**src/rtl/fmul64_rr_scheduler.sv**
```systemverilog
`default_nettype none
// ============================================================================
// Module   : fmul64_rr_scheduler
// Brief    : Shares one fixed-latency, non-stalling FP64 multiplier between two
//            requesters. Round-robin arbitration under per-requester credits,
//            registered issue, tag pipeline steering results into per-requester
//            first-word-fall-through response FIFOs.
// Options  : define FMUL64_RR_SCHED_PERF_CNT_EN to add issue/stall counters
//            (issue_cnt0_o, issue_cnt1_o, stall_cnt_o).
// Revision : 1.0 - initial release
// ============================================================================
module fmul64_rr_scheduler #(
  parameter int MUL_LATENCY = 3,
  parameter int RSP_DEPTH   = 4
) (
  input  logic        clk,
  input  logic        rst_n,
  // requester 0
  input  logic        req0_valid_i,
  output logic        req0_ready_o,
  input  logic [63:0] req0_opa_i,
  input  logic [63:0] req0_opb_i,
  input  logic [2:0]  req0_rm_i,
  // requester 1
  input  logic        req1_valid_i,
  output logic        req1_ready_o,
  input  logic [63:0] req1_opa_i,
  input  logic [63:0] req1_opb_i,
  input  logic [2:0]  req1_rm_i,
  // multiplier issue / return
  output logic        mul_valid_o,
  output logic [63:0] mul_opa_o,
  output logic [63:0] mul_opb_o,
  output logic [2:0]  mul_rm_o,
  input  logic [63:0] mul_res_i,
  input  logic [4:0]  mul_fflags_i,
  // response port 0
  output logic        rsp0_valid_o,
  input  logic        rsp0_ready_i,
  output logic [63:0] rsp0_res_o,
  output logic [4:0]  rsp0_fflags_o,
  // response port 1
  output logic        rsp1_valid_o,
  input  logic        rsp1_ready_i,
  output logic [63:0] rsp1_res_o,
  output logic [4:0]  rsp1_fflags_o
`ifdef FMUL64_RR_SCHED_PERF_CNT_EN
  ,
  output logic [31:0] issue_cnt0_o,
  output logic [31:0] issue_cnt1_o,
  output logic [31:0] stall_cnt_o
`endif
);

  localparam int              c_CW       = $clog2(RSP_DEPTH + 1);
  localparam int              c_PW       = $clog2(RSP_DEPTH);
  localparam logic [c_CW-1:0] c_CRED_MAX = c_CW'(RSP_DEPTH);
  localparam logic [c_PW-1:0] c_PTR_LAST = c_PW'(RSP_DEPTH - 1);

  logic [1:0]       w_req_valid;
  logic [1:0]       w_rsp_ready;
  logic [1:0]       w_elig;
  logic [1:0]       w_grant;
  logic [1:0]       w_rsp_valid;
  logic [1:0]       w_rsp_hs;
  logic [1:0]       w_fifo_wr;
  logic [1:0][68:0] w_rsp_data;

  logic             prio_q;
  logic             prio_d;

  logic             mul_valid_q;
  logic [63:0]      mul_opa_q;
  logic [63:0]      mul_opb_q;
  logic [2:0]       mul_rm_q;
  logic             issue_id_q;

  logic [MUL_LATENCY-1:0] tag_v_q;
  logic [MUL_LATENCY-1:0] tag_id_q;

  assign w_req_valid = {req1_valid_i, req0_valid_i};
  assign w_rsp_ready = {rsp1_ready_i, rsp0_ready_i};

  // Single eligible requester wins outright; a tie goes to the favoured one.
  always_comb begin
    w_grant = w_elig;
    if (&w_elig) begin
      w_grant = prio_q ? 2'b10 : 2'b01;
    end
  end

  // Favour the other requester after any grant; hold when idle.
  always_comb begin
    prio_d = prio_q;
    if (|w_grant) begin
      prio_d = w_grant[0];
    end
  end

  // Round-robin pointer register.
  always_ff @(posedge clk or negedge rst_n) begin
    if (!rst_n) begin
      prio_q <= 1'b0;
    end else begin
      prio_q <= prio_d;
    end
  end

  // Issue registers: load the winner, operands hold when nothing is granted.
  always_ff @(posedge clk or negedge rst_n) begin
    if (!rst_n) begin
      mul_valid_q <= 1'b0;
      mul_opa_q   <= '0;
      mul_opb_q   <= '0;
      mul_rm_q    <= '0;
      issue_id_q  <= 1'b0;
    end else begin
      mul_valid_q <= |w_grant;
      if (|w_grant) begin
        mul_opa_q  <= w_grant[1] ? req1_opa_i : req0_opa_i;
        mul_opb_q  <= w_grant[1] ? req1_opb_i : req0_opb_i;
        mul_rm_q   <= w_grant[1] ? req1_rm_i  : req0_rm_i;
        issue_id_q <= w_grant[1];
      end
    end
  end

  // Tag pipeline tracks which requester owns each op inside the multiplier.
  always_ff @(posedge clk or negedge rst_n) begin
    if (!rst_n) begin
      tag_v_q  <= '0;
      tag_id_q <= '0;
    end else begin
      tag_v_q[0]  <= mul_valid_q;
      tag_id_q[0] <= issue_id_q;
      for (int k = 1; k < MUL_LATENCY; k++) begin
        tag_v_q[k]  <= tag_v_q[k-1];
        tag_id_q[k] <= tag_id_q[k-1];
      end
    end
  end

  assign w_fifo_wr[0] = tag_v_q[MUL_LATENCY-1] && !tag_id_q[MUL_LATENCY-1];
  assign w_fifo_wr[1] = tag_v_q[MUL_LATENCY-1] &&  tag_id_q[MUL_LATENCY-1];

  generate
    for (genvar n = 0; n < 2; n++) begin : g_port
      logic [c_CW-1:0] cred_q;
      logic [c_CW-1:0] cred_d;
      logic [c_CW-1:0] cnt_q;
      logic [c_CW-1:0] cnt_d;
      logic [c_PW-1:0] wptr_q;
      logic [c_PW-1:0] rptr_q;
      logic [68:0]     mem_q [RSP_DEPTH];

      assign w_elig[n]      = w_req_valid[n] && (cred_q < c_CRED_MAX);
      assign w_rsp_valid[n] = (cnt_q != '0);
      assign w_rsp_hs[n]    = w_rsp_valid[n] && w_rsp_ready[n];
      assign w_rsp_data[n]  = mem_q[rptr_q];

      // Credits cover in-flight plus buffered results.
      always_comb begin
        cred_d = cred_q;
        case ({w_grant[n], w_rsp_hs[n]})
          2'b10:   cred_d = cred_q + 1'b1;
          2'b01:   cred_d = cred_q - 1'b1;
          default: cred_d = cred_q;
        endcase
      end

      // FIFO occupancy follows writes from the tag pipe and consumer pops.
      always_comb begin
        cnt_d = cnt_q;
        case ({w_fifo_wr[n], w_rsp_hs[n]})
          2'b10:   cnt_d = cnt_q + 1'b1;
          2'b01:   cnt_d = cnt_q - 1'b1;
          default: cnt_d = cnt_q;
        endcase
      end

      // Response FIFO storage and pointers; a full FIFO may write and read at once.
      always_ff @(posedge clk or negedge rst_n) begin
        if (!rst_n) begin
          cred_q <= '0;
          cnt_q  <= '0;
          wptr_q <= '0;
          rptr_q <= '0;
          for (int i = 0; i < RSP_DEPTH; i++) begin
            mem_q[i] <= '0;
          end
        end else begin
          cred_q <= cred_d;
          cnt_q  <= cnt_d;
          if (w_fifo_wr[n]) begin
            mem_q[wptr_q] <= {mul_res_i, mul_fflags_i};
            wptr_q        <= (wptr_q == c_PTR_LAST) ? '0 : wptr_q + 1'b1;
          end
          if (w_rsp_hs[n]) begin
            rptr_q <= (rptr_q == c_PTR_LAST) ? '0 : rptr_q + 1'b1;
          end
        end
      end

      // Credits bound occupancy, so a write never meets a full FIFO without a pop.
      a_no_overflow : assert property (@(posedge clk) disable iff (!rst_n)
        !(w_fifo_wr[n] && !w_rsp_hs[n] && (cnt_q == c_CRED_MAX)));
    end
  endgenerate

  assign req0_ready_o = w_grant[0];
  assign req1_ready_o = w_grant[1];

  assign mul_valid_o = mul_valid_q;
  assign mul_opa_o   = mul_opa_q;
  assign mul_opb_o   = mul_opb_q;
  assign mul_rm_o    = mul_rm_q;

  assign rsp0_valid_o                  = w_rsp_valid[0];
  assign rsp1_valid_o                  = w_rsp_valid[1];
  assign {rsp0_res_o, rsp0_fflags_o}   = w_rsp_data[0];
  assign {rsp1_res_o, rsp1_fflags_o}   = w_rsp_data[1];

`ifdef FMUL64_RR_SCHED_PERF_CNT_EN
  logic [31:0] issue_cnt0_q;
  logic [31:0] issue_cnt1_q;
  logic [31:0] stall_cnt_q;
  logic        w_stall;

  assign w_stall = |(w_req_valid & ~w_grant);

  // Free-running, wrapping performance counters.
  always_ff @(posedge clk or negedge rst_n) begin
    if (!rst_n) begin
      issue_cnt0_q <= '0;
      issue_cnt1_q <= '0;
      stall_cnt_q  <= '0;
    end else begin
      if (w_grant[0]) issue_cnt0_q <= issue_cnt0_q + 32'd1;
      if (w_grant[1]) issue_cnt1_q <= issue_cnt1_q + 32'd1;
      if (w_stall)    stall_cnt_q  <= stall_cnt_q  + 32'd1;
    end
  end

  assign issue_cnt0_o = issue_cnt0_q;
  assign issue_cnt1_o = issue_cnt1_q;
  assign stall_cnt_o  = stall_cnt_q;
`endif

endmodule
`default_nettype wire
```
**config.mk**
```make
export PLATFORM = asap7
export DESIGN_NAME = fmul64_rr_scheduler
export DESIGN_NICKNAME = d
export VERILOG_FILES = /design/src/rtl/fmul64_rr_scheduler.sv
export SDC_FILE = /design/constraint.sdc
export NUM_CORES = 1
export LEC_CHECK = 0
export ABC_AREA = 1
export BUFFER_PORTS_ARGS = -buffer_cell BUFx4_ASAP7_75t_R
export CORE_MARGIN = 1
export CORE_UTILIZATION = 63
export CORNER = TC
export DETAILED_ROUTE_END_ITERATION = 10
export GPL_TIMING_DRIVEN = 0
export PLACE_DENSITY = 0.88
export SYNTH_ARGS = -nofsm -noshare
export SYNTH_HDL_FRONTEND = slang
export SYNTH_SLANG_ARGS = --single-unit
```
**constraint.sdc**
```tcl
# times in ps, capacitances in fF
create_clock -name clk -period 485 [get_ports clk]
set_input_delay 48.5 -clock clk [delete_from_list [all_inputs] [get_ports clk]]
set_output_delay 48.5 -clock clk [all_outputs]
set_load 5 [all_outputs]
```
==> results.py, run 1 <==
metrics = {
    "routing": {
        "vias": 41750,
        "vias_per_cell": 7.662,
        "firstDrtPassIters": 5,
        "wl_m2_um": 4090,
        "wl_per_cell_um": 2.823,
        "drc": 0,
        "dr_wl_m4_um": 2746,
        "drtIter0Drc": 1153,
        "drt_wl_total_um": 15390,
        "ant_nets": 0,
        "route.m3.wl_um": 7782,
    },
    "pwr": {
        "comb_power_share": 0.574,
        "clkPwrFrac": 0.115,
        "netSwitchingFraction": 0.4096,
        "p_int_mw": 6.615,
        "ir_drop_mv": 5.634,
        "power_switching_mw": 4.589,
        "p_leak_nw": 482.1,
        "pwr-share-seq": 0.311,
        "p_per_area_nw_per_um2": 16530,
    },
    "floorplanning": {
        "start_util": 0.6343,
        "die_area_sq_um": 945.1,
        "rows": 106,
        "chipWidth_um": 30.74,
        "fp.dieH_um": 30.74,
        "io_pins": 611,
        "coreArea_sq_um": 820.7,
    },
    "clock_tree": {
        "clk_pin_slew_worst_paths_ps": 24,
        "cts_buffers": 39,
        "cts_setup_buffers": 0,
        "ctsHoldBuffers": 491,
        "ctsLongestPathBuffers": 3,
        "cts_tree": "done",
        "cts_root_buffer": "BUFx8",
        "cts_sinks": 712,
        "cts_max_level": 2,
        "clkLatencyLatePin_ps": 99,
    },
    "final_layout": {
        "drive_gt1_frac": 0.3355,
        "nNetsFinal": 5494,
        "num-fill-cells": 3324,
        "antennaDiodeCount": 0,
        "area.growth.synth_to_final_pct": 30.23,
        "final_core_util": 0.8260,
        "layout.cells.non_filler": 5449,
        "final_area_sq_um": 677.8,
    },
    "synth": {
        "synth_area_leaders": "DFFASRHQNx1, AO21x1, NOR2x1",
        "synth_most_common_cell": "AO21x1",
        "synth_top_cell_by_area": "DFFASRHQNx1",
        "synth.distinct_cells": 31,
        "synth_warnings": 1,
        "synth_seq_cells": 712,
        "synthArstFlopShare": 1.000,
        "synthCells": 3281,
        "syn_area_per_cell_sq_um": 0.1586,
        "synth_common_cells": "AO21x1, DFFASRHQNx1, NOR2x1",
        "ys_seq_area_frac": 0.5185,
        "synth_top_area_share": 0.5185,
        "syn_area_sq_um": 520.5,
        "synth-main-ff-cell": "DFFASRHQNx1",
    },
    "timing": {
        "rsz0062_at_grt": "false",
        "period_share": 0.9618,
        "skew_ps": 10.50,
        "max_freq_ghz": 2.144,
        "max_slew_margin": -0.03474,
        "timing.final.crit_period_ps": 466.5,
        "finalSetupViolCount": 0,
        "tightest_slew_ps": 331.1,
        "hold_viol_final": 0,
        "slew_violations": 15,
    },
    "grt": {
        "grt_pass1_vias": 38020,
        "grt_max_degree": 119,
        "grt_pass1_wl_um": 22630,
        "gr-usage-all-layers": 0.1927,
        "grt_remaining_overflow": 0,
    },
    "place": {
        "gp_congestion": 0.6267,
        "dpl-instance-area_sq_um": 624.4,
        "io_buffers": 610,
        "dp_hpwl_um": 9840,
        "placed_cells": 4874,
    },
    "run_status": {
        "status": "complete, but fails checks",
        "violations": "max-slew violations",
    },
    "worst_hold_path": {
        "worstHoldPathType": "input pin to flop",
    },
    "flow_run": {
        "cap_violations": 0,
    },
    "worst_setup_path": {
        "crit_fanout": 10,
        "path_class": "flop to primary output",
        "cp.required_ps": 437,
        "crit_path_start_kind": "flop",
        "cp-end-kind": "primary output",
        "critPathArrivalTime_ps": 418,
    },
}
-- cell families (layout without fill, tap and decap cells) --
kind of cell,Yosys count,after routing,share of synthesized area
other,1,712,0.00008403
buffers and inverters,423,1614,0.07359
DFF,712,712,0.5185
and+or+nand+nor,867,867,0.1488
AOI/OAI and AO/OA,1261,1261,0.2536
adders and majority gates,2,2,0.0007843
xor gates and xnor gates,15,15,0.004622
-- state kept, by name (all words and copies together) (netlist names) --
| signal | count |
|---|---|
| tag_v_q | 3 |
| g_port.cred_q | 6 |
| mul_opb_o | 64 |
| g_port.mem_q | 552 |
| tag_id_q | 3 |
| g_port.wptr_q | 4 |
| mul_opa_o | 64 |
| g_port.rptr_q | 4 |
| prio_q | 1 |
| g_port.cnt_q | 6 |
| issue_id_q | 1 |
| mul_valid_o | 1 |
| mul_rm_o | 3 |
-- path summary, 6_finish.rpt --
check | start | endpoint | slack, ps | depth (start not counted)
min reg2reg | tag_id_q[0] | tag_id_q[1] | 44 | 1
max | g_port[0].rptr_q[1] | rsp0_res_o[31] | 19 | 7
min in group asynchronous | rst_n | g_port[1].mem_q[166] | 2 | 4
min | mul_res_i[25] | g_port[1].mem_q[237] | 0.6 | 3
max reg2reg | g_port[0].cred_q[2] | g_port[0].cred_q[2] | 79 | 11
max in group asynchronous | rst_n | mul_opb_o[35] | 165 | 6
-- layout make-up --
class,instances,area (sq um),share of cell area
Sequential cell,712,269.9,0.3982
Multi-Input combinational cell,2145,212.3,0.3131
Timing Repair Buffer,1122,102.0,0.1505
Tie cell,712,31.14,0.04594
Buffer,257,30.98,0.04571
Clock buffer,59,15.44,0.02278
Tap cell,266,7.757,0.01144
Inverter,166,7.319,0.01080
Clock inverter,10,1.035,0.001527
-- layout by cell type, fill, tap and decap left out, types with 7 or more instances in the layout --
cell and instances:
AO21x1 980, DFFASRHQNx1 712, TIEHIx1 712, BUFx2 631
BUFx4 609, NOR2x1 561, NAND2x1 281, INVx1 164
OA221x2 131, AO21x2 128, BUFx3 51, BUFx12f 51
BUFx16f 36, BUFx4f 17, BUFx6f 15, BUFx8 15
XOR2x2 14, OAI21x1 13, AOI21x1 7
-- worst max-delay path: stages (launching register included) --
cell and delay, ps:
DFFASRHQNx1 56, BUFx2 40, INVx1 55, BUFx2 53
AO21x1 28, AO21x1 23, NAND2x1 22, BUFx4 37
-- power groups by stage --
stage          combinational, mW  clock, mW  sequential, mW
4_1_cts                     6.31       1.28            3.45
2_1_floorplan               4.53          0            3.41
3_5_place_dp                6.05          0            3.48
3_3_place_gp                5.99          0            3.49
5_1_grt                     6.61       1.33            3.52
6_report                    6.43       1.29            3.49
-- layer usage --
metal  share of wire  track usage
M2              0.27       0.4058
M3              0.51       0.4087
M4              0.18      0.07641
M5             0.049      0.05648
M6            0.0011     0.001199
M7                 0            0
-- per-stage QoR --
step                worst slack, ps  power (mW)  setup TNS, ps  hold WS, ps
floorplan                     137.2       7.939              0        27.34
global placement             -307.7       9.471        -162873        47.08
detailed placement            107.9       9.534              0        47.63
CTS                           14.92       11.04              0      0.05522
global route                  2.613       11.46              0      -0.4679
finish                        18.54       11.20              0       0.6005
No activity file was read; power rests on OpenSTA's default activity.
==> inputs of run 2 (changes only) <==
Settings changed: REMOVE_ABC_BUFFERS set to 1.
==> results.py, run 2 (synthesis gave the netlist of run 1 again) <==
metrics = {
    "final_layout": {
        "area.growth.synth_to_final_pct": 29.42,
        "largest_reg_flops": 552,
        "antennaDiodeCount": 0,
        "drive_gt1_frac": 0.3198,
        "layout.cells.non_filler": 5323,
        "nNetsFinal": 5368,
        "final_common_cell": "AO21x1",
        "mostFrequentLayoutCells": "AO21x1, DFFASRHQNx1, TIEHIx1, BUFx4, NOR2x1",
        "regMostFlops": "g_port.mem_q",
    },
    "timing": {
        "whs_ps": 4.088,
        "tns_ps": 0,
        "tightest_slew_ps": 348.5,
        "finalSetupViolCount": 0,
        "rsz0062_at_grt": "false",
        "period_share": 0.9584,
        "slew_violations": 28,
        "timing.final.crit_period_ps": 464.8,
        "max_freq_ghz": 2.151,
        "hold_viol_final": 0,
        "max_slew_margin": -0.08911,
        "skew_ps": 12.54,
    },
    "worst_setup_path": {
        "cp-end-kind": "primary output",
        "critPathArrivalTime_ps": 416,
        "crit_path_start_kind": "flop",
        "critPathLaunch": "g_port[0].rptr_q[0]",
        "crit_fanout": 45,
        "path_class": "flop to primary output",
        "cp.required_ps": 437,
        "rr_startpoint": "tag_id_q[2]",
    },
    "floorplanning": {
        "coreArea_sq_um": 820.7,
        "die_area_sq_um": 945.1,
        "io_pins": 611,
        "fp.dieH_um": 30.74,
        "chipWidth_um": 30.74,
        "rows": 106,
        "start_util": 0.6343,
    },
    "grt": {
        "top_usage_layer": "M2",
        "gr-usage-all-layers": 0.1874,
        "grt_remaining_overflow": 0,
        "grt_max_degree": 135,
        "grt_pass1_vias": 37060,
        "m4_usage": 0.07531,
        "grt_pass1_wl_um": 22090,
        "use_m2": 0.4019,
        "grt_util_m3": 0.3827,
    },
    "routing": {
        "drc": 0,
        "firstDrtPassIters": 6,
        "route.m3.wl_um": 7268,
        "vias": 40880,
        "dr_wl_m4_um": 2856,
        "wl_per_cell_um": 2.813,
        "drtIter0Drc": 1138,
        "drt_wl_total_um": 14970,
        "wl_m2_um": 3948,
        "vias_per_cell": 7.680,
        "ant_nets": 0,
    },
    "pwr": {
        "ir_drop_mv": 5.494,
        "p_total_mw": 11.22,
        "p_per_area_nw_per_um2": 16650,
        "p_leak_nw": 473.3,
    },
    "flow_run": {
        "cap_violations": 0,
    },
    "clock_tree": {
        "cts_max_level": 2,
        "cts_tree": "done",
        "cts_sinks": 712,
        "clkLatencyLatePin_ps": 100,
        "ctsLongestPathBuffers": 3,
        "clk_pin_slew_worst_paths_ps": 18,
        "cts_buffers": 38,
        "cts_root_buffer": "BUFx8",
    },
    "worst_hold_path": {
        "min_from": "mul_res_i[6]",
        "worstHoldPathType": "input pin to flop",
    },
    "place": {
        "dp_hpwl_um": 8986,
        "placed_cells": 4705,
        "gp_congestion": 0.6108,
        "io_buffers": 610,
    },
    "run_status": {
        "status": "complete, but fails checks",
        "violations": "max-slew violations",
    },
}
==> run 2: repair_timing <==
action | 4_1_cts | 5_1_grt
setup endpoints to repair | 118 | 19
hold endpoints to repair | 780 | 19
hold buffers | 534 | 10
cloned | 0 | 2
setup buffers | 3 | 1
==> run 2: worst paths after layout <==
kind                                             end  depth (start not counted)  slack [ps]
worst max-delay path                  rsp0_res_o[22]                          8          20
worst min-delay path             g_port[1].mem_q[80]                          3           4
worst max register to register  g_port[1].mem_q[200]                          9          70
worst min register to register            tag_v_q[0]                          1          50
max in group asynchronous        g_port[0].rptr_q[1]                          7         161
min in group asynchronous        g_port[0].mem_q[70]                          5          17
==> run 2: per-stage QoR <==
step	cell area (sq um)	setup WS, ps	utilization
2_1_floorplan	520.6	-648.7	-
3_3_place_gp	590.6	-1274	0.7197
3_5_place_dp	616.4	55.99	0.7511
4_1_cts	672.2	2.328	0.8191
5_1_grt	673.7	3.706	0.8209
6_report	673.7	20.18	0.8209
==> run 2: routing by layer <==
layer	share of wire	up-vias
M1	-	13770
M2	0.26	21730
M3	0.49	4779
M4	0.19	589
M5	0.059	14
M6	0.0010	0
M7	0	-
==> run 2: area by class of cell <==
class | count | area, sq um
clock buffers | 63 | 15.85
clock inverters | 5 | 0.6124
fillers | 3077 | 147.0
inverters | 166 | 7.480
multi-input cells | 2145 | 212.3
flip-flops and latches | 712 | 269.9
well taps | 266 | 7.757
tie cells | 712 | 31.14
repair buffers | 1254 | 128.7
==> run 2: where the power goes <==
part | switching [mW] | internal, mW
registers | 0.637 | 2.86
clock network | 0.606 | 0.682
logic | 3.29 | 3.14
==> run 2: critical path, cell delays in order (launching register included) <==
cell         delay [ps]
DFFASRHQNx1          69
BUFx10               34
BUFx6f               25
INVx5                28
BUFx24               49
AO21x1               28
AO21x1               24
NAND2x1              16
BUFx4                33
==> inputs of run 3 (changes only) <==
--- a/constraint.sdc
+++ b/constraint.sdc
@@ -4,2 +4,2 @@
 set_output_delay 48.5 -clock clk [all_outputs]
-set_load 5 [all_outputs]
+set_load 10 [all_outputs]
==> results.py, run 3 (synthesis gave the netlist of run 1 again) <==
metrics = {
    "run_status": {
        "status": "complete, but fails checks",
        "violations": "max-slew violations",
    },
    "timing": {
        "finalSetupViolCount": 0,
        "max_slew_margin": -0.1118,
        "timing.final.crit_period_ps": 471.0,
        "skew_ps": 10.97,
        "slew_violations": 67,
        "tightest_slew_ps": 355.8,
        "hold_viol_final": 0,
        "tns_ps": 0,
        "period_share": 0.9712,
        "rsz0062_at_grt": "true",
        "max_freq_ghz": 2.123,
    },
    "floorplanning": {
        "die_area_sq_um": 945.1,
        "start_util": 0.6343,
        "coreArea_sq_um": 820.7,
        "io_pins": 611,
        "rows": 106,
        "chipWidth_um": 30.74,
        "fp.dieH_um": 30.74,
    },
    "pwr": {
        "p_per_area_nw_per_um2": 18090,
        "p_leak_nw": 473.4,
        "ir_drop_mv": 6.704,
    },
    "clock_tree": {
        "clk_pin_slew_worst_paths_ps": 18,
        "cts_tree": "done",
        "ctsLongestPathBuffers": 3,
        "cts_buffers": 38,
        "cts_sinks": 712,
        "cts_max_level": 2,
        "cts_root_buffer": "BUFx8",
        "clkLatencyLatePin_ps": 98,
    },
    "grt": {
        "grt_pass1_vias": 37060,
        "grt_pass1_wl_um": 22090,
        "gr-usage-all-layers": 0.1874,
        "grt_remaining_overflow": 0,
        "grt_max_degree": 135,
    },
    "flow_run": {
        "cap_violations": 0,
    },
    "worst_setup_path": {
        "critPathArrivalTime_ps": 423,
        "cp.required_ps": 437,
        "cp-end-kind": "primary output",
        "crit_fanout": 45,
        "path_class": "flop to primary output",
        "crit_path_start_kind": "flop",
    },
    "routing": {
        "vias": 40900,
        "dr_wl_m4_um": 2854,
        "drt_wl_total_um": 14960,
        "wl_per_cell_um": 2.811,
        "vias_per_cell": 7.684,
        "drtIter0Drc": 1149,
        "firstDrtPassIters": 4,
        "ant_nets": 0,
        "wl_m2_um": 3937,
        "route.m3.wl_um": 7267,
        "drc": 0,
    },
    "final_layout": {
        "final_common_cell": "AO21x1",
        "nNetsFinal": 5368,
        "area.growth.synth_to_final_pct": 29.43,
        "regMostFlops": "g_port.mem_q",
        "drive_gt1_frac": 0.3198,
        "antennaDiodeCount": 0,
        "final_core_util": 0.8209,
        "largest_reg_flops": 552,
        "num-fill-cells": 3076,
        "mostFrequentLayoutCells": "AO21x1, DFFASRHQNx1, TIEHIx1, BUFx4, NOR2x1",
    },
    "place": {
        "io_buffers": 610,
        "gp_congestion": 0.6108,
        "dp_hpwl_um": 8986,
    },
    "worst_hold_path": {
        "worstHoldPathType": "input pin to flop",
    },
}
-- run 3: changes by cell type in the layout (fill, tap and decap cells not counted) --
cell   delta
INVx4     +1
INVx3     -1
-- run 3: final timing paths --
kind                                     start                    to  slack [ps]  cells after the start
setup reg to reg                   tag_id_q[2]  g_port[1].mem_q[200]          72                      9
hold reg to reg                     tag_v_q[1]            tag_v_q[2]          49                      1
hold / removal                    mul_res_i[6]   g_port[0].mem_q[11]           3                      3
setup / recovery           g_port[0].rptr_q[0]        rsp0_res_o[22]          14                      8
min in group asynchronous                rst_n   g_port[0].mem_q[70]          17                      5
max in group asynchronous                rst_n   g_port[0].rptr_q[1]         148                      7
-- run 3: power by group --
group          switching [mW]  internal, mW
registers               0.637          2.86
clock network           0.604         0.682
logic                    4.24          3.16
-- run 3: worst max-delay path, cell delays in order (launching register included) --
cell         delay [ps]
DFFASRHQNx1          69
BUFx10               34
BUFx6f               25
INVx5                28
BUFx24               49
AO21x1               28
AO21x1               24
NAND2x1              16
BUFx4                39
-- run 3: layout make-up --
cell class                 count  area (sq um)  share of cell area
sequential                   712         269.9              0.4006
multi-input combinational   2145         212.3              0.3151
timing repair buffer        1254         128.7              0.1910
tie                          712         31.14             0.04623
clock buffer                  63         15.85             0.02353
tap                          266         7.757             0.01151
inverter                     166         7.494             0.01112
clock inverter                 5        0.6124           0.0009090
-- run 3: per-layer routing --
layer / vias to the layer above / track usage / part of all wire
M7: - / 0 / 0
M6: 2 / 0.001665 / 0.0013
M5: 18 / 0.06567 / 0.059
M4: 595 / 0.07531 / 0.19
M3: 4842 / 0.3827 / 0.49
M2: 21670 / 0.4019 / 0.26
M1: 13770 / - / -
-- run 3: through the flow --
step	cell area [sq um]	hold WS (ps)	setup slack, ps	instances	power, mW
after detailed placement	616.4	47.14	50.07	4705	10.47
after global routing	673.7	0.2909	0.2098	5323	12.44
after floorplan	520.6	27.34	-668.6	3735	8.661
after global placement	590.6	47.37	-1280	4611	9.579
final	673.7	3.005	13.95	5323	12.18
after CTS	672.2	0.01201	6.007	5310	11.99
-- run 3: timing repair --
| action | CTS | global route |
|---|---|---|
| hold buffers | 534 | 10 |
| setup buffers | 3 | 1 |
| hold endpoints to repair | 780 | 19 |
| setup endpoints to repair | 127 | 32 |
| gates cloned | 0 | 2 |
| pin swaps | 0 | 0 |
